Note: the PDK is modified. The flow below ran on ASAP7 with modified .lib files, in which the cells' delays, pin capacitances and power were randomly rescaled. The results are therefore not those of the original ASAP7. The other PDK files (.lef, .gds, wire RC) are unchanged.

[src/rtl/mixcolumns_seq.sv]
// Iterative forward AES MixColumns: transforms COLS_PER_CYCLE columns per clock
// behind valid/ready handshakes, holding the result until it is consumed.
module mixcolumns_seq #(
  parameter int unsigned COLS_PER_CYCLE = 1
) (
  input  logic         clk,
  input  logic         rst,
  input  logic         in_valid,
  output logic         in_ready,
  input  logic [127:0] in_data,
  output logic         out_valid,
  input  logic         out_ready,
  output logic [127:0] out_data,
  output logic         busy
);

  localparam int unsigned DATA_W = 128;
  localparam int unsigned COL_W  = 32;
  localparam int unsigned NCOLS  = 4;
  localparam int unsigned CNT_W  = 2;
  localparam int unsigned STEPS  = (COLS_PER_CYCLE == 0) ? 1 : NCOLS / COLS_PER_CYCLE;

  if (!(COLS_PER_CYCLE == 1 || COLS_PER_CYCLE == 2 || COLS_PER_CYCLE == 4)) begin : g_bad_cols
    $error("mixcolumns_seq: COLS_PER_CYCLE must be 1, 2 or 4");
  end

  typedef enum logic [1:0] {
    IDLE = 2'd0,
    BUSY = 2'd1,
    DONE = 2'd2
  } state_t;

  state_t              state_q, state_d;
  logic [CNT_W-1:0]    cnt_q, cnt_d;
  logic [DATA_W-1:0]   work_q, work_d;
  logic [6:0]          col_lsb;

  // GF(2^8) multiply by 2 modulo the AES polynomial
  function automatic logic [7:0] xtime(input logic [7:0] x);
    return {x[6:0], 1'b0} ^ (x[7] ? 8'h1b : 8'h00);
  endfunction

  function automatic logic [31:0] mix_col(input logic [31:0] c);
    logic [7:0] a0, a1, a2, a3;
    {a0, a1, a2, a3} = c;
    return {xtime(a0) ^ xtime(a1) ^ a1 ^ a2 ^ a3,
            a0 ^ xtime(a1) ^ xtime(a2) ^ a2 ^ a3,
            a0 ^ a1 ^ xtime(a2) ^ xtime(a3) ^ a3,
            xtime(a0) ^ a0 ^ a1 ^ a2 ^ xtime(a3)};
  endfunction

  // Next-state and working-register update
  always_comb begin
    state_d = state_q;
    cnt_d   = cnt_q;
    work_d  = work_q;
    col_lsb = '0;
    case (state_q)
      IDLE: begin
        if (in_valid) begin
          work_d  = in_data;
          cnt_d   = '0;
          state_d = BUSY;
        end
      end
      BUSY: begin
        // column 0 sits in the top word, so column index maps to a descending lsb
        for (int unsigned j = 0; j < COLS_PER_CYCLE; j++) begin
          col_lsb = 7'(COL_W * (NCOLS - 1 - (32'(cnt_q) * COLS_PER_CYCLE + j)));
          work_d[col_lsb +: COL_W] = mix_col(work_q[col_lsb +: COL_W]);
        end
        cnt_d = cnt_q + CNT_W'(1);
        if (cnt_q == CNT_W'(STEPS - 1)) begin
          state_d = DONE;
        end
      end
      DONE: begin
        if (out_ready) begin
          state_d = IDLE;
        end
      end
      default: state_d = IDLE;
    endcase
  end

  always_ff @(posedge clk) begin
    if (rst) begin
      state_q   <= IDLE;
      cnt_q     <= '0;
      work_q    <= '0;
      out_valid <= 1'b0;
    end else begin
      state_q   <= state_d;
      cnt_q     <= cnt_d;
      work_q    <= work_d;
      out_valid <= (state_d == DONE);
    end
  end

  assign out_data = work_q;
  assign busy     = (state_q == BUSY);
  // Blocked during reset so nothing is captured by a block that is being cleared
  assign in_ready = (state_q == IDLE) && !rst;

endmodule

[config.mk]
export PLATFORM = asap7
export DESIGN_NAME = mixcolumns_seq
export DESIGN_NICKNAME = d
export VERILOG_FILES = /design/src/rtl/mixcolumns_seq.sv
export SDC_FILE = /design/constraint.sdc
export NUM_CORES = 1
export LEC_CHECK = 0
export ABC_AREA = 1
export BUFFER_PORTS_ARGS = -buffer_cell BUFx4_ASAP7_75t_R
export CAP_MARGIN = 0
export CORE_AREA = 2.5 2.5 19 19.2
export CORNER = WC
export DETAILED_ROUTE_END_ITERATION = 7
export DIE_AREA = 0 0 21.5 21.7
export HOLD_SLACK_MARGIN = 2.0
export PLACE_DENSITY = 0.95
export SLEW_MARGIN = 20
export SYNTH_ARGS = -nofsm -noshare
export SYNTH_HDL_FRONTEND = slang
export SYNTH_SLANG_ARGS = --single-unit
export WC_NLDM_LIB_FILES = /design/modified/asap7sc7p5t_AO_RVT_SS_nldm_211120.lib /design/modified/asap7sc7p5t_INVBUF_RVT_SS_nldm_220122.lib /design/modified/asap7sc7p5t_OA_RVT_SS_nldm_211120.lib /design/modified/asap7sc7p5t_SIMPLE_RVT_SS_nldm_211120.lib /design/modified/asap7sc7p5t_SEQ_RVT_SS_nldm_220123.lib
[constraint.sdc]
# times in ps, capacitances in fF
create_clock -name clk -period 910 [get_ports clk]
set_input_delay 91 -clock clk [delete_from_list [all_inputs] [get_ports clk]]
set_output_delay 91 -clock clk [all_outputs]
set_load 2 [all_outputs]
[asap7_excerpts/config.mk]
# From asap7/config.mk (excerpt)
# The design's config.mk overrides what is set with ?=.
export DONT_USE_CELLS          = *x1p*_ASAP7* *xp*_ASAP7*
export DONT_USE_CELLS          += SDF* ICG*
export MIN_ROUTING_LAYER       ?= M2
export MIN_CLK_ROUTING_LAYER   ?= M4
export MAX_ROUTING_LAYER       ?= M7
[asap7_excerpts/tech.lef]
# From asap7/lef/asap7_tech_1x_201209.lef (excerpt)
LAYER M2
  TYPE ROUTING ;
  DIRECTION HORIZONTAL ;
  WIDTH 0.018 ;
  PITCH 0.045 0.036 ;
END M2
LAYER M3
  TYPE ROUTING ;
  DIRECTION VERTICAL ;
  PITCH 0.036 ;
  WIDTH 0.018 ;
END M3
LAYER M4
  TYPE ROUTING ;
  DIRECTION HORIZONTAL ;
  PITCH 0.048 ;
  WIDTH 0.024 ;
END M4
LAYER M5
  TYPE ROUTING ;
  DIRECTION VERTICAL ;
  PITCH 0.048 ;
  WIDTH 0.024 ;
END M5
LAYER M6
  TYPE ROUTING ;
  DIRECTION HORIZONTAL ;
  PITCH 0.064 ;
  WIDTH 0.032 ;
END M6
LAYER M7
  TYPE ROUTING ;
  DIRECTION VERTICAL ;
  PITCH 0.064 ;
  WIDTH 0.032 ;
  TYPE ROUTING ;
  DIRECTION VERTICAL ;
END M7
# From asap7/lef/asap7sc7p5t_28_R_1x_220121a.lef (excerpt)
SITE asap7sc7p5t
  CLASS CORE ;
  SIZE 0.054 BY 0.270 ;
END asap7sc7p5t
[asap7_excerpts/setRC.tcl]
# From asap7/setRC.tcl (excerpt)
# kohm/um and fF/um, for estimates until the routed wires are extracted.
set_layer_rc -layer M2 -resistance 4.62311E-02 -capacitance 1.84542E-01
set_layer_rc -layer M3 -resistance 3.63251E-02 -capacitance 1.53955E-01
set_layer_rc -layer M4 -resistance 2.03083E-02 -capacitance 1.89434E-01
set_layer_rc -layer M5 -resistance 1.93005E-02 -capacitance 1.71593E-01
set_layer_rc -layer M6 -resistance 1.18619E-02 -capacitance 1.76146E-01
set_layer_rc -layer M7 -resistance 1.25311E-02 -capacitance 1.47030E-01
set_wire_rc -signal -resistance 3.23151E-02 -capacitance 1.73323E-01
set_wire_rc -clock -resistance 5.13971E-02 -capacitance 1.44549E-01
[asap7_excerpts/modified/cells.lib]
/* modified .lib: these are not the original PDK's values */
/* An excerpt, not the whole library; the values are the modified ones that the flow read. Cells:
   for some kinds of gate, the type with the most total area after synthesis of the first run. Some
   cells of the worst setup path after layout of the first run are included. Some of that path's
   arcs have their delay table, with only the index points near the path's slews and loads. Further
   tables are examples, with their first few index points only. Units and nominal conditions, the
   same in each file, are given once. Other cells, attributes and tables are omitted. */
/* /design/modified/asap7sc7p5t_AO_RVT_SS_nldm_211120.lib (modified) */
library (asap7sc7p5t_AO_RVT_SS_nldm_211120) {
  delay_model : table_lookup;
  capacitive_load_unit (1,ff);
  leakage_power_unit : "1pW";
  time_unit : "1ps";
  voltage_unit : "1V";
  nom_voltage : 0.63;
  lu_table_template (delay_template_7x7_x1) {
    variable_1 : input_net_transition;
    variable_2 : total_output_net_capacitance;
  }
  power_lut_template (power_template_7x7_x1) {
    variable_1 : input_transition_time;
    variable_2 : total_output_net_capacitance;
  }
  cell (AO22x1_ASAP7_75t_R) {
    area : 0.13122;
    leakage_power () {
      value : 1419.51;
    }
    pin (Y) {
      direction : output;
      function : "(A1 * A2) + (B1 * B2)";
      max_capacitance : 46.08;
      internal_power () {
        related_pin : "B2";
        when : "(!A1 * !A2 * B1)";
        rise_power (power_template_7x7_x1) {
          index_1 ("5, 10, 20");
          index_2 ("0.72, 1.44, 2.88");
          values ( \
            "0.125228, 0.129899, 0.133943", \
            "0.122863, 0.127248, 0.131357", \
            "0.11876, 0.122523, 0.126619" \
          );
        }
      }
    }
    pin (A1) {
      direction : input;
      capacitance : 0.347415;
      rise_capacitance : 0.347415;
      fall_capacitance : 0.346017;
    }
    pin (A2) {
      direction : input;
      capacitance : 0.380679;
      rise_capacitance : 0.378304;
      fall_capacitance : 0.380679;
    }
    pin (B1) {
      direction : input;
      capacitance : 0.36981;
      rise_capacitance : 0.36981;
      fall_capacitance : 0.365026;
    }
    pin (B2) {
      direction : input;
      capacitance : 0.395381;
      rise_capacitance : 0.395381;
      fall_capacitance : 0.395198;
    }
  }
  cell (AOI21x1_ASAP7_75t_R) {
    area : 0.11664;
    pin (Y) {
      direction : output;
      function : "(!A1 * !B) + (!A2 * !B)";
      max_capacitance : 23.04;
      timing () {
        related_pin : "A1";
        timing_sense : negative_unate;
        timing_type : combinational;
        cell_rise (delay_template_7x7_x1) {
          index_1 ("10, 20, 40");
          index_2 ("0.36, 0.72");
          values ( \
            "17.8651, 21.2078", \
            "20.9026, 24.4085", \
            "24.7563, 29.0828" \
          );
        }
      }
    }
    pin (A1) {
      direction : input;
      capacitance : 1.02945;
      rise_capacitance : 1.02081;
      fall_capacitance : 1.02945;
    }
    pin (A2) {
      direction : input;
      capacitance : 0.885352;
      rise_capacitance : 0.885352;
      fall_capacitance : 0.883103;
    }
    pin (B) {
      direction : input;
      capacitance : 1.06635;
      rise_capacitance : 1.06635;
      fall_capacitance : 1.06424;
    }
  }
}
/* /design/modified/asap7sc7p5t_INVBUF_RVT_SS_nldm_220122.lib (modified) */
library (asap7sc7p5t_INVBUF_RVT_SS_nldm_211120) {
  lu_table_template (delay_template_7x7_x1) {
    variable_1 : input_net_transition;
    variable_2 : total_output_net_capacitance;
  }
  cell (BUFx2_ASAP7_75t_R) {
    area : 0.0729;
    leakage_power () {
      value : 1263.55;
    }
    pin (Y) {
      direction : output;
      function : "A";
      max_capacitance : 92.16;
      timing () {
        related_pin : "A";
        timing_sense : positive_unate;
        timing_type : combinational;
        cell_rise (delay_template_7x7_x1) {
          index_1 ("40, 80, 160");
          index_2 ("11.52, 23.04, 46.08");
          values ( \
            "67.4694, 102.999, 173.868", \
            "77.644, 113.057, 183.92", \
            "91.6195, 127.025, 197.754" \
          );
        }
      }
    }
    pin (A) {
      direction : input;
      capacitance : 0.57741;
      rise_capacitance : 0.57741;
      fall_capacitance : 0.577267;
    }
  }
  cell (INVx1_ASAP7_75t_R) {
    area : 0.04374;
    leakage_power () {
      value : 403.08;
    }
    pin (Y) {
      direction : output;
      function : "!A";
      max_capacitance : 46.08;
      timing () {
        related_pin : "A";
        timing_sense : negative_unate;
        timing_type : combinational;
        cell_fall (delay_template_7x7_x1) {
          index_1 ("10, 20, 40, 80");
          index_2 ("0.72, 1.44");
          values ( \
            "10.1389, 13.6098", \
            "13.4545, 17.4358", \
            "18.1425, 23.7688", \
            "24.4668, 32.5774" \
          );
        }
      }
    }
    pin (A) {
      direction : input;
      capacitance : 0.607704;
      rise_capacitance : 0.607704;
      fall_capacitance : 0.607018;
    }
  }
}
/* /design/modified/asap7sc7p5t_OA_RVT_SS_nldm_211120.lib (modified) */
library (asap7sc7p5t_OA_RVT_SS_nldm_211120) {
  lu_table_template (delay_template_7x7_x1) {
    variable_1 : input_net_transition;
    variable_2 : total_output_net_capacitance;
  }
  power_lut_template (power_template_7x7_x1) {
    variable_1 : input_transition_time;
    variable_2 : total_output_net_capacitance;
  }
  cell (OAI21x1_ASAP7_75t_R) {
    area : 0.11664;
    leakage_power () {
      value : 1546.46;
    }
    pin (Y) {
      direction : output;
      function : "(!A1 * !A2) + (!B)";
      max_capacitance : 46.08;
      timing () {
        related_pin : "A1";
        timing_sense : negative_unate;
        timing_type : combinational;
        cell_rise (delay_template_7x7_x1) {
          index_1 ("5, 10, 20");
          index_2 ("0.72, 1.44, 2.88");
          values ( \
            "13.4498, 17.6116, 25.8074", \
            "14.7054, 18.8474, 27.1022", \
            "17.3981, 21.5505, 29.8204" \
          );
        }
      }
      internal_power () {
        related_pin : "B";
        when : "(!A1 * A2)";
        rise_power (power_template_7x7_x1) {
          index_1 ("5, 10");
          index_2 ("0.72, 1.44, 2.88");
          values ( \
            "0.322788, 0.326827, 0.330371", \
            "0.317051, 0.321081, 0.326795" \
          );
        }
      }
    }
    pin (A1) {
      direction : input;
      capacitance : 1.13106;
      rise_capacitance : 1.13106;
      fall_capacitance : 1.12033;
    }
    pin (A2) {
      direction : input;
      capacitance : 0.961804;
      rise_capacitance : 0.961804;
      fall_capacitance : 0.959749;
    }
    pin (B) {
      direction : input;
      capacitance : 1.28432;
      rise_capacitance : 1.2833;
      fall_capacitance : 1.28432;
    }
  }
}
/* /design/modified/asap7sc7p5t_SIMPLE_RVT_SS_nldm_211120.lib (modified) */
library (asap7sc7p5t_SIMPLE_RVT_SS_nldm_211120) {
  lu_table_template (delay_template_7x7_x1) {
    variable_1 : input_net_transition;
    variable_2 : total_output_net_capacitance;
  }
  cell (AND2x2_ASAP7_75t_R) {
    area : 0.08748;
    leakage_power () {
      value : 2235.88;
    }
    pin (Y) {
      direction : output;
      function : "(A * B)";
      max_capacitance : 92.16;
      timing () {
        related_pin : "A";
        timing_sense : positive_unate;
        timing_type : combinational;
        cell_rise (delay_template_7x7_x1) {
          index_1 ("5, 10");
          index_2 ("1.44, 2.88, 5.76");
          values ( \
            "36.5478, 43.876, 56.7832", \
            "38.3895, 45.7141, 58.6304" \
          );
        }
      }
    }
    pin (A) {
      direction : input;
      capacitance : 0.434071;
      rise_capacitance : 0.434071;
      fall_capacitance : 0.424039;
    }
    pin (B) {
      direction : input;
      capacitance : 0.475676;
      rise_capacitance : 0.475191;
      fall_capacitance : 0.475676;
    }
  }
  cell (NAND2x1_ASAP7_75t_R) {
    area : 0.08748;
    leakage_power () {
      value : 611.94;
    }
    pin (Y) {
      direction : output;
      function : "(!A) + (!B)";
      max_capacitance : 46.08;
      timing () {
        related_pin : "B";
        timing_sense : negative_unate;
        timing_type : combinational;
        cell_fall (delay_template_7x7_x1) {
          index_1 ("80, 160");
          index_2 ("0.72, 1.44, 2.88");
          values ( \
            "19.174, 25.0486, 34.3709", \
            "24.117, 32.327, 45.1301" \
          );
        }
      }
    }
    pin (A) {
      direction : input;
      capacitance : 1.10988;
      rise_capacitance : 1.10988;
      fall_capacitance : 1.0709;
    }
    pin (B) {
      direction : input;
      capacitance : 1.10933;
      rise_capacitance : 1.10922;
      fall_capacitance : 1.10933;
    }
  }
  cell (NOR2x1_ASAP7_75t_R) {
    area : 0.08748;
    leakage_power () {
      value : 689.79;
    }
    pin (Y) {
      direction : output;
      function : "(!A * !B)";
      max_capacitance : 46.08;
      timing () {
        related_pin : "A";
        timing_sense : negative_unate;
        timing_type : combinational;
        cell_rise (delay_template_7x7_x1) {
          index_1 ("5, 10, 20");
          index_2 ("0.72, 1.44");
          values ( \
            "16.1759, 21.57", \
            "18.0691, 23.5032", \
            "21.3466, 26.8213" \
          );
        }
      }
    }
    pin (A) {
      direction : input;
      capacitance : 0.874391;
      rise_capacitance : 0.849176;
      fall_capacitance : 0.874391;
    }
    pin (B) {
      direction : input;
      capacitance : 0.888758;
      rise_capacitance : 0.888758;
      fall_capacitance : 0.887156;
    }
  }
  cell (OR3x1_ASAP7_75t_R) {
    area : 0.08748;
    leakage_power () {
      value : 1177.71;
    }
    pin (Y) {
      direction : output;
      function : "(A) + (B) + (C)";
      max_capacitance : 46.08;
      timing () {
        related_pin : "C";
        timing_sense : positive_unate;
        timing_type : combinational;
        cell_rise (delay_template_7x7_x1) {
          index_1 ("160, 320");
          index_2 ("2.88, 5.76, 11.52, 23.04");
          values ( \
            "62.805, 80.3349, 115.06, 184.446", \
            "77.6425, 95.066, 129.812, 199.169" \
          );
        }
      }
    }
    pin (A) {
      direction : input;
      capacitance : 0.494261;
      rise_capacitance : 0.494261;
      fall_capacitance : 0.493595;
    }
    pin (B) {
      direction : input;
      capacitance : 0.459813;
      rise_capacitance : 0.453878;
      fall_capacitance : 0.459813;
    }
    pin (C) {
      direction : input;
      capacitance : 0.460282;
      rise_capacitance : 0.452241;
      fall_capacitance : 0.460282;
    }
  }
  cell (XOR2x2_ASAP7_75t_R) {
    area : 0.16038;
    leakage_power () {
      value : 1547.02;
    }
    pin (Y) {
      direction : output;
      function : "(A * !B) + (!A * B)";
      max_capacitance : 92.16;
      timing () {
        related_pin : "A";
        timing_sense : positive_unate;
        timing_type : combinational;
        when : "!B";
        cell_rise (delay_template_7x7_x1) {
          index_1 ("5, 10, 20");
          index_2 ("1.44, 2.88, 5.76");
          values ( \
            "31.7487, 37.6169, 47.7279", \
            "33.1486, 39.0043, 49.1081", \
            "35.5602, 41.4157, 51.5032" \
          );
        }
      }
    }
    pin (A) {
      direction : input;
      capacitance : 0.804892;
      rise_capacitance : 0.744332;
      fall_capacitance : 0.804892;
    }
    pin (B) {
      direction : input;
      capacitance : 0.856098;
      rise_capacitance : 0.856098;
      fall_capacitance : 0.848494;
    }
  }
}
/* /design/modified/asap7sc7p5t_SEQ_RVT_SS_nldm_220123.lib (modified) */
library (asap7sc7p5t_SEQ_RVT_SS_nldm_220123) {
  lu_table_template (delay_template_7x7) {
    variable_1 : input_net_transition;
    variable_2 : total_output_net_capacitance;
  }
  power_lut_template (passive_power_template_7x1) {
    variable_1 : input_transition_time;
  }
  cell (DFFHQNx1_ASAP7_75t_R) {
    area : 0.2916;
    leakage_power () {
      value : 1825.98;
    }
    pin (QN) {
      direction : output;
      function : "IQN";
      max_capacitance : 46.08;
    }
    pin (CLK) {
      direction : input;
      capacitance : 0.410907;
      rise_capacitance : 0.410842;
      fall_capacitance : 0.410907;
      internal_power () {
        when : "(!D * !QN)";
        fall_power (passive_power_template_7x1) {
          index_1 ("5, 10");
          values ( \
            "0.464841, 0.462675" \
          );
        }
      }
    }
    pin (D) {
      direction : input;
      capacitance : 0.482748;
      rise_capacitance : 0.482748;
      fall_capacitance : 0.477164;
    }
    ff (IQN,IQNN) {
      clocked_on : "CLK";
      next_state : "!D";
    }
  }
  cell (DFFHQNx3_ASAP7_75t_R) {
    area : 0.32076;
    pin (QN) {
      direction : output;
      function : "IQN";
      max_capacitance : 92.16;
      timing () {
        related_pin : "CLK";
        timing_sense : non_unate;
        timing_type : rising_edge;
        cell_fall (delay_template_7x7) {
          index_1 ("20, 40");
          index_2 ("1.44, 2.88, 5.76");
          values ( \
            "100.509, 107.797, 119.5", \
            "107.027, 114.33, 126.022" \
          );
        }
      }
    }
    pin (CLK) {
      direction : input;
      capacitance : 0.411676;
      rise_capacitance : 0.411676;
      fall_capacitance : 0.411105;
    }
    pin (D) {
      direction : input;
      capacitance : 0.483037;
      rise_capacitance : 0.483037;
      fall_capacitance : 0.477429;
    }
    ff (IQN,IQNN) {
      clocked_on : "CLK";
      next_state : "!D";
    }
  }
}
# results with the modified .lib
# [After elaboration in Yosys (flattened, before gate mapping)]
# Cells that the tools add are included.
[classes] n_reduce_logical=5 n_shift=3 n_eq_ne=5 mux=13 bitwise=20 addsub=3
[ops] operator="128-bit case mux with 2 select lines" count=1
[ops] operator="128-bit bitwise mux" count=1
[ops] operator="128-bit 2-to-1 mux" count=1
[ops] operator="32-bit by 9-bit variable shift with 128-bit output (first input constant)" count=1
[ops] operator="128-bit by 8-bit indexed part select with 32-bit output" count=1
[ops] operator="32-bit by 9-bit indexed part select with 128-bit output" count=1
[ops] operator="8-bit XOR" count=16
[ops] operator="8-bit by 5-bit XOR with 8-bit output" count=4
[ops] operator="5-bit 2-to-1 mux" count=4
[ops] operator="7-bit negation with 9-bit output" count=1
[ops] operator="2-bit 2-to-1 mux" count=4
[ops] operator="2-bit == test (second input constant)" count=3
[ops] operator="2-bit case mux with 3 select lines" count=1
[ops] operator="2-bit case mux with 2 select lines" count=1
[ops] operator="2-bit by 1-bit adder with 2-bit output (second input constant)" count=1
[ops] operator="2-bit by 1-bit == test with 1-bit output (second input constant)" count=1
[ops] operator="2-bit logical NOT" count=1
[ops] operator="2-bit != test (second input constant)" count=1
[ops] operator="2-bit AND reduction" count=1
[ops] operator="2-bit nonzero test" count=1
[ops] operator="2-bit subtractor (first input constant)" count=1
[ops] operator="1-bit logical AND" count=1
[ops] operator="1-bit logical NOT" count=1
[word_totals] reg_bits=133 output_inout_bits=131

# [Logic depth before layout (Yosys ltp)]
# Gate-level depths: netlist of the first run.
[depth] ltp_word=11 depth_mapped=14 depth_no_buf=11

# [Least setup slack after synthesis of the first run]
# OpenSTA, ideal clock, no wires.
[synth_timing] path_kind="register -> register" startpoint="reg cnt_q[0]" endpoint="reg work_q[68] (netlist: out_data[68])" period_less_slack_ps=490.6 stages_incl_launch_ff=13 setup_slack_ps=419.4 required_time_ps=882.0 arrival_ps=462.6 setup_time_ps=28.0 cell_sequence="DFFHQNx1 > BUFx6f > INVx4 > BUFx12f > BUFx12f > NOR2x1 > OAI21x1 > NAND2x2 > XOR2x2 > XNOR2x2 > NOR2x2 > OAI21x1 > AOI21x1"
[synth_between] elab_chain_len=11
[synth_rtl] item="start: declaration" line="34" rtl="logic [CNT_W-1:0] cnt_q, cnt_d;"
[synth_rtl] item="start signal: assignment" line="94" rtl="cnt_q <= cnt_d;"
[synth_rtl] item="2-bit subtractor *" line="69" rtl="col_lsb = 7'(COL_W * (NCOLS - 1 - (32'(cnt_q) * COLS_PER_CYCLE + j)));"
[synth_rtl] item="128-bit by 8-bit indexed part select with 32-bit output" line="70" rtl="work_d[col_lsb +: COL_W] = mix_col(work_q[col_lsb +: COL_W]);"
[synth_rtl] item="5-bit 2-to-1 mux" line="40" rtl="return {x[6:0], 1'b0} ^ (x[7] ? 8'h1b : 8'h00);"
[synth_rtl] item="8-bit by 5-bit XOR with 8-bit output" line="40"
[synth_rtl] item="8-bit XOR (on tied branches) (4 in a row)" line="49, 46, 47"
[synth_rtl] item="32-bit by 9-bit indexed part select with 128-bit output" line="70"
[synth_rtl] item="128-bit bitwise mux *" line="70"
[synth_rtl] item="128-bit case mux with 2 select lines *" line="58" rtl="case (state_q)"
[synth_rtl] item="end signal: assignment" line="95" rtl="work_q <= work_d;"
[synth_rtl] item="end: declaration" line="35" rtl="logic [DATA_W-1:0] work_q, work_d;"
# Every way passes the cells marked *; elsewhere a longest branch is shown, timed or not.
# A chain may end at the register's enable or synchronous reset.

# [Final worst setup path of the first run]
[layout_timing] startpoint="reg cnt_q[0]" endpoint="reg work_q[118] (netlist: out_data[118])"
# Same word-level chain as after synthesis.

# [Cells and area after synthesis of the first run, for the excerpt's cell types]
[synth_cells_by_type] lib_cell="DFFHQNx1" count=132 area_um2=38.491
[synth_cells_by_type] lib_cell="OAI21x1" count=178 area_um2=20.762
[synth_cells_by_type] lib_cell="AO22x1" count=128 area_um2=16.796
[synth_cells_by_type] lib_cell="INVx1" count=325 area_um2=14.216
[synth_cells_by_type] lib_cell="NOR2x1" count=153 area_um2=13.384
[synth_cells_by_type] lib_cell="AOI21x1" count=111 area_um2=12.947
[synth_cells_by_type] lib_cell="XOR2x2" count=74 area_um2=11.868
[synth_cells_by_type] lib_cell="NAND2x1" count=119 area_um2=10.410
[synth_cells_by_type] lib_cell="BUFx2" count=43 area_um2=3.135
[synth_cells_by_type] lib_cell="OR3x1" count=7 area_um2=0.612
[synth_cells_by_type] lib_cell="AND2x2" count=1 area_um2=0.087
[synth_cells_by_type] lib_cell="other types (16)" count=162 area_um2=22.643
[synth_cells_by_type] lib_cell="all cells" count=1433 area_um2=165.352

# [Worst setup path after layout of the first run, arc by arc]
# With extracted wires. A load is pins plus wire; the timer also models wire resistance, so a delay can differ from the table's value at that load.
[layout_path_start] path_kind="register -> register" launch_clock_arrival_ps=126.7
[layout_path_arcs] lib_cell="DFFHQNx3" arc="CLK to QN" edges="rise to fall" wire_delay_in_ps=0.0 input_transition_ps=23.6 output_load_fF=3.62 arc_delay_ps=111.9
[layout_path_arcs] lib_cell="INVx5" arc="A to Y" edges="fall to rise" wire_delay_in_ps=0.3 input_transition_ps=52.1 output_load_fF=73.69 arc_delay_ps=100.5
[layout_path_arcs] lib_cell="OR3x1" arc="C to Y" edges="rise to rise" wire_delay_in_ps=26.0 input_transition_ps=253.5 output_load_fF=10.77 arc_delay_ps=118.2
[layout_path_arcs] lib_cell="NAND2x1" arc="B to Y" edges="rise to fall" wire_delay_in_ps=1.4 input_transition_ps=156.5 output_load_fF=0.66 arc_delay_ps=23.2
[layout_path_arcs] lib_cell="INVx1" arc="A to Y" edges="fall to rise" wire_delay_in_ps=0.0 input_transition_ps=30.8 output_load_fF=5.75 arc_delay_ps=51.6
[layout_path_arcs] lib_cell="BUFx2" arc="A to Y" edges="rise to rise" wire_delay_in_ps=1.5 input_transition_ps=91.4 output_load_fF=17.97 arc_delay_ps=95.9
[layout_path_arcs] lib_cell="AO22x1" arc="B1 to Y" edges="rise to rise" wire_delay_in_ps=9.8 input_transition_ps=139.7 output_load_fF=1.03 arc_delay_ps=76.3
[layout_path_arcs] lib_cell="INVx1" arc="A to Y" edges="rise to fall" wire_delay_in_ps=0.1 input_transition_ps=38.3 output_load_fF=1.26 arc_delay_ps=21.8
[layout_path_arcs] lib_cell="AOI21x1" arc="A1 to Y" edges="fall to rise" wire_delay_in_ps=0.1 input_transition_ps=22.6 output_load_fF=0.65 arc_delay_ps=24.3
[layout_path_end] arrival_ps=789.8 required_time_ps=1012.1 setup_slack_ps=222.4

# results with the modified .lib
==> flow_summary.toml, run 1 <==
[cts]
clock_path_buffers = 2
ctsResizeCount = 0
cts.sinks = 132
cts_tree = "done"
root_buffer = "BUFx4"
postCtsSetupRepairBufs = 0
htree_levels = 4
clock_latency_ps = 130
cts_made_buffers = 17
clk_pin_slew_ps = 24
hold_buffers = 0

[synth]
ys_ff_latch = 132
synth-simple-area-share = 0.227
synth_comb_area_leader = "compound AO/OA/AOI/OAI gates"
syn_nets = 1565
synth-xor-area-share = 0.0935
yosysWarnings = 1
syn-instance-count = 1433
synth_cell_types = 27
synth_fa_ha_area_frac = 0
async_flop_share = 0
synth_commonest_cells = "INVx1 (325), OAI21x1 (178), NOR2x1 (153)"
syn_area_per_cell_sq_um = 0.115
yosysMostFrequentCell = "INVx1"
synth_area_leaders = "DFFHQNx1 (23%), OAI21x1 (13%), AO22x1 (10%)"
synth_top_cell_by_area = "DFFHQNx1"
synth_top_area_frac = 0.233
seq_area_frac_synth = 0.233
synthFlopType = "DFFHQNx1"
netlist_area_sq_um = 165
synth-compound-area-share = 0.308

[critical_path]
path_max_fanout = 66
path_cells = "INVx5 > OR3x1 > NAND2x1 > INVx1 > BUFx2 > AO22x1 > INVx1 > AOI21x1"
worstSetupEndpointType = "register"
critPathKind = "register to register"
critPathLaunchType = "register"
slowest_stage = "OR3x1"
arrival_ps = 790
cp_slowest_stage_delay_ps = 118
r2r-start = "cnt_q[0]"
cp.required_ps = 1012
ff2ff_path_depth = 8
reg2reg_to = "out_data[118]"
crit_top_cell = "INVx1"
ff2ff_setup_slack_ps = 222

[timing]
fin_tns_setup_ps = 0
slew_violations = 0
rsz0062_at_grt = "no"
clock.fmax_ghz = 1.45
setup_viol = 0
hold_violations = 0
fin_crit_ps = 688
slew_headroom = 0.151
fin_worst_skew_ps = 9.95
period_share = 0.756
hold_ws_ps = 18.5
worst_slew_pin_slew_ps = 272

[grt]
track_usage = 0.116
grt_max_degree = 93
grt_pass1_wl_um = 6830
grt-busiest-layer = "M3"
grt_remaining_overflow = 0
grtUsagem4 = 0.0631
use_m2 = 0.235
first_global_vias = 12000
m3_usage = 0.235

[worst_hold_path]
holdPathEnd = "out_data[42]"
min_from = "rst"
hp-class = "input pin to register"
hold_depth = 3

[placement]
hpwlAfterDp_um = 3570
numPortBuffers = 262
place_congestion = 0.593

[status]
status = "finished, final reports clean"

[power]
seq_power_share = 0.222
p_total_mw = 0.752
p_sw_mw = 0.275
intPower_mw = 0.476
ir_worst_vdd_mv = 1.97
p_sw_frac = 0.365
pwr-share-clk = 0.260
power_density_nw_per_um2 = 3820
p_comb_frac = 0.518
power_leakage_nw = 1610

[die]
die_w_um = 21.5
die_y_um = 21.7
pin_count = 263
core_area_sq_um = 270
initial_core_util = 0.612
rows = 61
die_area_sq_um = 467

[layout]
fillCellCount = 1211
nets = 1791
num_antenna_cells = 0
drive_gt1_frac = 0.281
areaGrowthSynthToFinish_pct = 19.2
post-route-util = 0.729

[flow_run]
maxCapViolCount = 0

[drt]
drc = 0
drt-vias-per-instance = 7.26
routedWlPerCell_um = 2.57
first_iter_violations = 197
vias = 13000
postRouteAntennaNets = 0
routed_wl_um = 4610
dr.pass1.iters = 4
## power by group through the flow
stage | registers, mW | logic (mW) | clock network [mW]
floorplan | 0.170 | 0.312 | 0
global placement | 0.171 | 0.379 | 0
detailed placement | 0.172 | 0.383 | 0
CTS | 0.167 | 0.385 | 0.195
global route | 0.168 | 0.401 | 0.199
finish | 0.167 | 0.389 | 0.196
## stage by stage
step | setup slack (ps) | cells | instance area, sq um
after floorplan | 419 | 1433 | 165
after global placement | 252 | 1755 | 190
after detailed placement | 232 | 1755 | 190
after CTS | 214 | 1787 | 195
after global routing | 214 | 1794 | 197
final | 222 | 1794 | 197
## placed cells by master (no fill, tap or decap), drive strengths merged
cell type | netlist | layout
NOR2 | 173 | 173
NAND3 | 44 | 44
AND3 | 1 | 1
OAI21 | 178 | 178
XOR2 | 76 | 76
INV | 340 | 347
XNOR2 | 20 | 20
AO22 | 128 | 128
DFFHQN | 132 | 132
AO21 | 4 | 4
AOI21 | 111 | 111
BUF | 78 | 310
AND2 | 1 | 1
NAND2 | 140 | 140
OR3 | 7 | 7
## flip-flops by register name, indices dropped and copies added, names as in the netlist
signal / flops
cnt_q: 2
state_q: 1
out_valid: 1
out_data: 128
## worst max-delay path, delay by kind of cell (launching register included)
| kind | cells | cell delay [ps] |
|---|---|---|
| buf+inv | 4 | 270 |
| compound gates | 2 | 101 |
| flops | 1 | 112 |
| simple gates | 2 | 141 |
## routing by layer
metal	routed length, um	up-vias	share of wire
M7	0	-	0
M6	3	0	0.00065
M5	189	2	0.041
M4	763	167	0.17
M3	2240	1010	0.48
M2	1420	6902	0.31
M1	-	4940	-
## worst max-delay path by stage
stage | from | endpoint | slack, ps
after CTS | cnt_q[0] | out_data[17] | 214
after global placement | cnt_q[0] | out_data[24] | 252
after global routing | cnt_q[0] | out_data[118] | 214
after detailed placement | cnt_q[0] | out_data[12] | 232
final | cnt_q[0] | out_data[118] | 222
after floorplan | cnt_q[0] | out_data[68] | 419
## cell type report
class / count / area [sq um] / area share
well taps: 122 / 3.56 / 0.0181
clock inverters: 7 / 0.554 / 0.00281
clock buffers: 25 / 4.87 / 0.0247
repair buffers: 285 / 30.4 / 0.154
multi-input cells: 883 / 104 / 0.527
inverters: 340 / 15.2 / 0.0772
flip-flops and latches: 132 / 38.5 / 0.196
## cell families (layout without fill, tap and decap cells)
kind of cell | after synthesis | count (layout)
simple gates | 366 | 366
flops | 132 | 132
xor+xnor | 96 | 96
compound gates | 421 | 421
buf+inv | 418 | 657
No activity file was read; power rests on OpenSTA's default activity.
==> inputs of run 2 (changes only) <==
CORE_AREA = 2.5 2.5 19.7 19.9   (was 2.5 2.5 19 19.2)
DIE_AREA = 0 0 22.2 22.4   (was 0 0 21.5 21.7)
PLACE_DENSITY = 0.93   (was 0.95)
clock period = 644 ps   (was 910 ps; I/O delays follow)
# results with the modified .lib
==> run 2 against run 1 <==
  * Final cell count rose by 0.89%
  * Sequential power rose by 42%
  * Non-clock buffer count increased by 12
  * Wire length shrank 0.48%
  * Power rose by 41%
  * Combinational power rose by 42%
  * Clock power up 41%
  * Worst hold slack worse by 11 ps
  * Utilization shrank 4.8 points
  * Critical path type unchanged
  * Critical endpoint is now out_data[24]
==> flow_summary.toml, run 2 (synthesized netlist as in run 1, its figures left out) <==
[status]
status = "finished, final reports clean"

[timing]
fin_tns_setup_ps = 0
fin_crit_ps = 621
rsz0062_at_grt = "no"
period_share = 0.964
hold_ws_ps = 7.33
fin_ws_ps = 22.9
setup_viol = 0
clock.fmax_ghz = 1.61
fin_worst_skew_ps = 8.54
hold_violations = 0
slew_headroom = 0.270
worst_slew_pin_slew_ps = 234
slew_violations = 0

[cts]
cts_made_buffers = 17
cts.sinks = 132
cts_tree = "done"
postCtsSetupRepairBufs = 0
htree_levels = 4
root_buffer = "BUFx4"
clock_path_buffers = 2
clk_pin_slew_ps = 24
clock_latency_ps = 127

[critical_path]
critPathLaunchType = "register"
cp.required_ps = 739
arrival_ps = 716
cp_slowest_stage_delay_ps = 116
slowest_stage = "DFFHQNx3"
crit_family = "simple AND/OR/NAND/NOR gates"
worstSetupEndpointType = "register"
critPathKind = "register to register"
path_max_fanout = 34
path_cells = "BUFx5 > NOR2x1 > OAI21x1 > NAND2x1 > XOR2x2 > XOR2x2 > NOR2x1 > OAI21x1 > AOI21x1"
crit_buf_inv = 1

[layout]
post-route-util = 0.681
largest_register_ff_count = 128
drive_gt1_frac = 0.287
final_cell_mix = "INVx1 (322), BUFx4 (262), OAI21x1 (178), NOR2x1 (153), DFFHQNx1 (130)"
final_common_cell = "INVx1"
instances_no_fill = 1810
num_antenna_cells = 0
areaGrowthSynthToFinish_pct = 19.8
stdcell_area_sq_um = 198
nets = 1803

[drt]
routedWlPerCell_um = 2.54
dr.pass1.iters = 4
m3_length_um = 2170
drc = 0
wl_m4_um = 733
postRouteAntennaNets = 0
vias = 12900
routed_wl_um = 4590
routedLengthm2_um = 1440
drt-vias-per-instance = 7.13
first_iter_violations = 209

[power]
p_comb_frac = 0.518
p_sw_frac = 0.367
intPower_mw = 0.672
power_leakage_nw = 1630
pwr-share-clk = 0.259
p_sw_mw = 0.390
p_total_mw = 1.06
power_density_nw_per_um2 = 5370
ir_worst_vdd_mv = 2.86
seq_power_share = 0.223

[placement]
postPlaceCellArea_sq_um = 191
place_congestion = 0.584
placedCellCount = 1773
place_ws_ps = 41.2
numPortBuffers = 262
hpwlAfterDp_um = 3700

[grt]
grt_max_degree = 72
grt_remaining_overflow = 0
grt_pass1_wl_um = 6820
track_usage = 0.110
first_global_vias = 12200

[die]
rows = 63
die_y_um = 22.4
pin_count = 263
die_area_sq_um = 497
die_w_um = 22.2
initial_core_util = 0.568
core_area_sq_um = 291

[worst_hold_path]
hp-class = "input pin to register"

[flow_run]
maxCapViolCount = 0
==> run 2: cell count changes in the layout (fill, tap and decap cells not counted), moves of 2 or more <==
| cell | previous run | this run |
|---|---|---|
| BUFx6f | 5 | 8 |
| BUFx2 | 9 | 16 |
| INVx4 | 3 | 7 |
| BUFx5 | 5 | 7 |
| BUFx8 | 2 | 0 |
==> run 2: layout make-up <==
type	instances	area, sq um
Timing Repair Buffer	297	31.3
Clock inverter	9	0.787
Inverter	340	15.3
Fill cell	1343	93.0
Multi-Input combinational cell	883	104
Sequential cell	132	38.5
Clock buffer	23	4.71
Tap cell	126	3.67
==> run 2: worst paths after layout <==
path | end | startpoint | cells after the start | slack (ps)
setup / recovery | out_data[24] | cnt_q[0] | 9 | 23
hold / removal | out_valid | out_ready | 4 | 7
setup reg to reg | out_data[24] | cnt_q[0] | 9 | 23
hold reg to reg | cnt_q[1] | state_q[0] | 2 | 118
==> run 2: per-layer routing <==
metal  global-route usage  part of all wire  up-vias
M1                      -                 -     4963
M2                  0.223              0.31     6770
M3                  0.218              0.47      989
M4                 0.0561              0.16      180
M5                 0.0380             0.052        4
M6                0.00148            0.0015        0
M7                      0                 0        -
==> run 2: tightest hold or removal path, delay by kind of cell <==
kind,cells,cell delay (ps)
simple gates,1,20
buf+inv,2,37
compound gates,1,33
==> run 2: power groups by stage <==
stage / clock, mW / combinational [mW] / sequential [mW]
2_1_floorplan: 0 / 0.440 / 0.240
3_3_place_gp: 0 / 0.538 / 0.243
3_5_place_dp: 0 / 0.545 / 0.243
4_1_cts: 0.276 / 0.547 / 0.237
5_1_grt: 0.283 / 0.569 / 0.238
6_report: 0.276 / 0.551 / 0.237
==> run 2: what timing repair did <==
action,in CTS,in global routing
endpoints found under the hold margin,8,0
gates resized for setup,0,0
hold buffers,1,0
==> inputs of run 3 (changes only) <==
clock period = 700 ps   (was 644 ps; I/O delays follow)
# results with the modified .lib
==> run 3 against run 2 <==
  * Register-to-register slack better by 31 ps
  * Power fell by 8.0%
  * Die area stayed put
  * Fmax shrank 3.8%
  * Final cell count fell by 0.44%
  * Wire length down 0.48%
  * Worst setup slack improved by 31 ps
  * Sequential share of layout area up 0.085 points
  * Count of clock-buffer cells in the layout is 3 higher
  * First-iteration DRC count decreased by 25%
  * Sequential cell count did not move
  * Critical endpoint is now out_data[120]
  * Largest cell class unchanged
==> flow_summary.toml, run 3 (synthesized netlist as in run 1, its figures left out) <==
[grt]
grt_max_degree = 74
track_usage = 0.109
first_global_vias = 12200
grt_remaining_overflow = 0
grt_pass1_wl_um = 6770

[timing]
hold_ws_ps = 16.2
rsz0062_at_grt = "no"
fin_worst_skew_ps = 7.66
clock.fmax_ghz = 1.55
slew_headroom = 0.268
hold_violations = 0
slew_violations = 0
worst_slew_pin_slew_ps = 234
period_share = 0.923
fin_crit_ps = 646
setup_viol = 0
fin_tns_setup_ps = 0

[cts]
cts.sinks = 132
htree_levels = 4
postCtsSetupRepairBufs = 0
clock_path_buffers = 2
root_buffer = "BUFx4"
clock_latency_ps = 126
cts_tree = "done"
cts_made_buffers = 17
clk_pin_slew_ps = 22

[power]
p_sw_mw = 0.354
pwr-share-clk = 0.261
p_comb_frac = 0.516
intPower_mw = 0.623
p_sw_frac = 0.362
p_total_mw = 0.979
power_leakage_nw = 1610
seq_power_share = 0.223
ir_worst_vdd_mv = 2.86
power_density_nw_per_um2 = 4960

[die]
core_area_sq_um = 291
rows = 63
die_w_um = 22.2
die_area_sq_um = 497
die_y_um = 22.4
initial_core_util = 0.568
pin_count = 263

[drt]
drc = 0
first_iter_violations = 156
postRouteAntennaNets = 0
routed_wl_um = 4570
drt-vias-per-instance = 7.14
routedWlPerCell_um = 2.54
vias = 12900
dr.pass1.iters = 4

[critical_path]
path_max_fanout = 69
crit_buf_inv = 1
critPathKind = "register to register"
crit_family = "simple AND/OR/NAND/NOR gates"
worstSetupEndpointType = "register"
slowest_stage = "DFFHQNx3"
arrival_ps = 744
cp_slowest_stage_delay_ps = 98
cp.required_ps = 798
critPathLaunchType = "register"
path_cells = "BUFx6f > NOR2x1 > OAI21x1 > NAND2x1 > XOR2x2 > XOR2x2 > NOR2x1 > OAI21x1 > AOI21x1"

[status]
status = "finished, final reports clean"

[layout]
largest_register_ff_count = 128
nets = 1796
final_cell_mix = "INVx1 (322), BUFx4 (262), OAI21x1 (178), NOR2x1 (153), DFFHQNx1 (130)"
drive_gt1_frac = 0.283
stdcell_area_sq_um = 197
areaGrowthSynthToFinish_pct = 19.3
num_antenna_cells = 0
instances_no_fill = 1802
final_common_cell = "INVx1"

[placement]
postPlaceCellArea_sq_um = 190
placedCellCount = 1765
numPortBuffers = 262
hpwlAfterDp_um = 3630
place_congestion = 0.588

[worst_hold_path]
hp-class = "input pin to register"

[flow_run]
maxCapViolCount = 0
## run 3: cell count changes in the layout (fill, tap and decap cells not counted), moves of 2 or more
cell | previous run | this run
BUFx5 | 7 | 2
INVx4 | 7 | 2
BUFx6f | 8 | 11
BUFx2 | 16 | 14
## run 3: tightest hold or removal path: cells and delay by family
family / cells / cell delay, ps
buffers and inverters: 3 / 58
AO/OA/AOI/OAI: 1 / 31
## run 3: final timing paths
kind              startpoint       endpoint  slack [ps]  cells past startpoint
setup reg to reg    cnt_q[0]  out_data[120]          54                      9
hold reg to reg   state_q[0]       cnt_q[1]         109                      2
hold / removal           rst     state_q[0]          16                      4
setup / recovery    cnt_q[0]  out_data[120]          54                      9
## run 3: metrics by stage
stage | setup slack, ps | utilization
after floorplan | 209 | -
after global placement | 86.0 | 0.653
after detailed placement | 71.0 | 0.653
after CTS | 56.3 | 0.672
after global routing | 41.8 | 0.678
final | 54.1 | 0.678
## run 3: timing repair
action / in CTS / in global routing
resized for setup: 0 / 0
endpoints found under the hold margin: 0 / 7
hold buffers: 0 / 2
## run 3: area by class of cell
class	count	area [sq um]
Multi-Input combinational cell	883	104
Fill cell	1369	93.9
Sequential cell	132	38.5
Clock buffer	26	5.06
Tap cell	126	3.67
Inverter	340	15.3
Timing Repair Buffer	290	30.4
Clock inverter	5	0.423
## run 3: layer usage
layer / wire (um) / GRT usage / vias to the layer above
M7: 0 / 0 / -
M6: 0 / 0 / 0
M5: 216 / 0.0316 / 0
M4: 708 / 0.0585 / 182
M3: 2170 / 0.218 / 913
M2: 1480 / 0.220 / 6832
M1: - / - / 4948
## run 3: power groups by stage
stage	Sequential, mW	Combinational [mW]	Clock, mW
3_5_place_dp	0.224	0.499	0
5_1_grt	0.219	0.522	0.261
3_3_place_gp	0.224	0.493	0
4_1_cts	0.218	0.502	0.255
2_1_floorplan	0.221	0.405	0
6_report	0.218	0.506	0.256
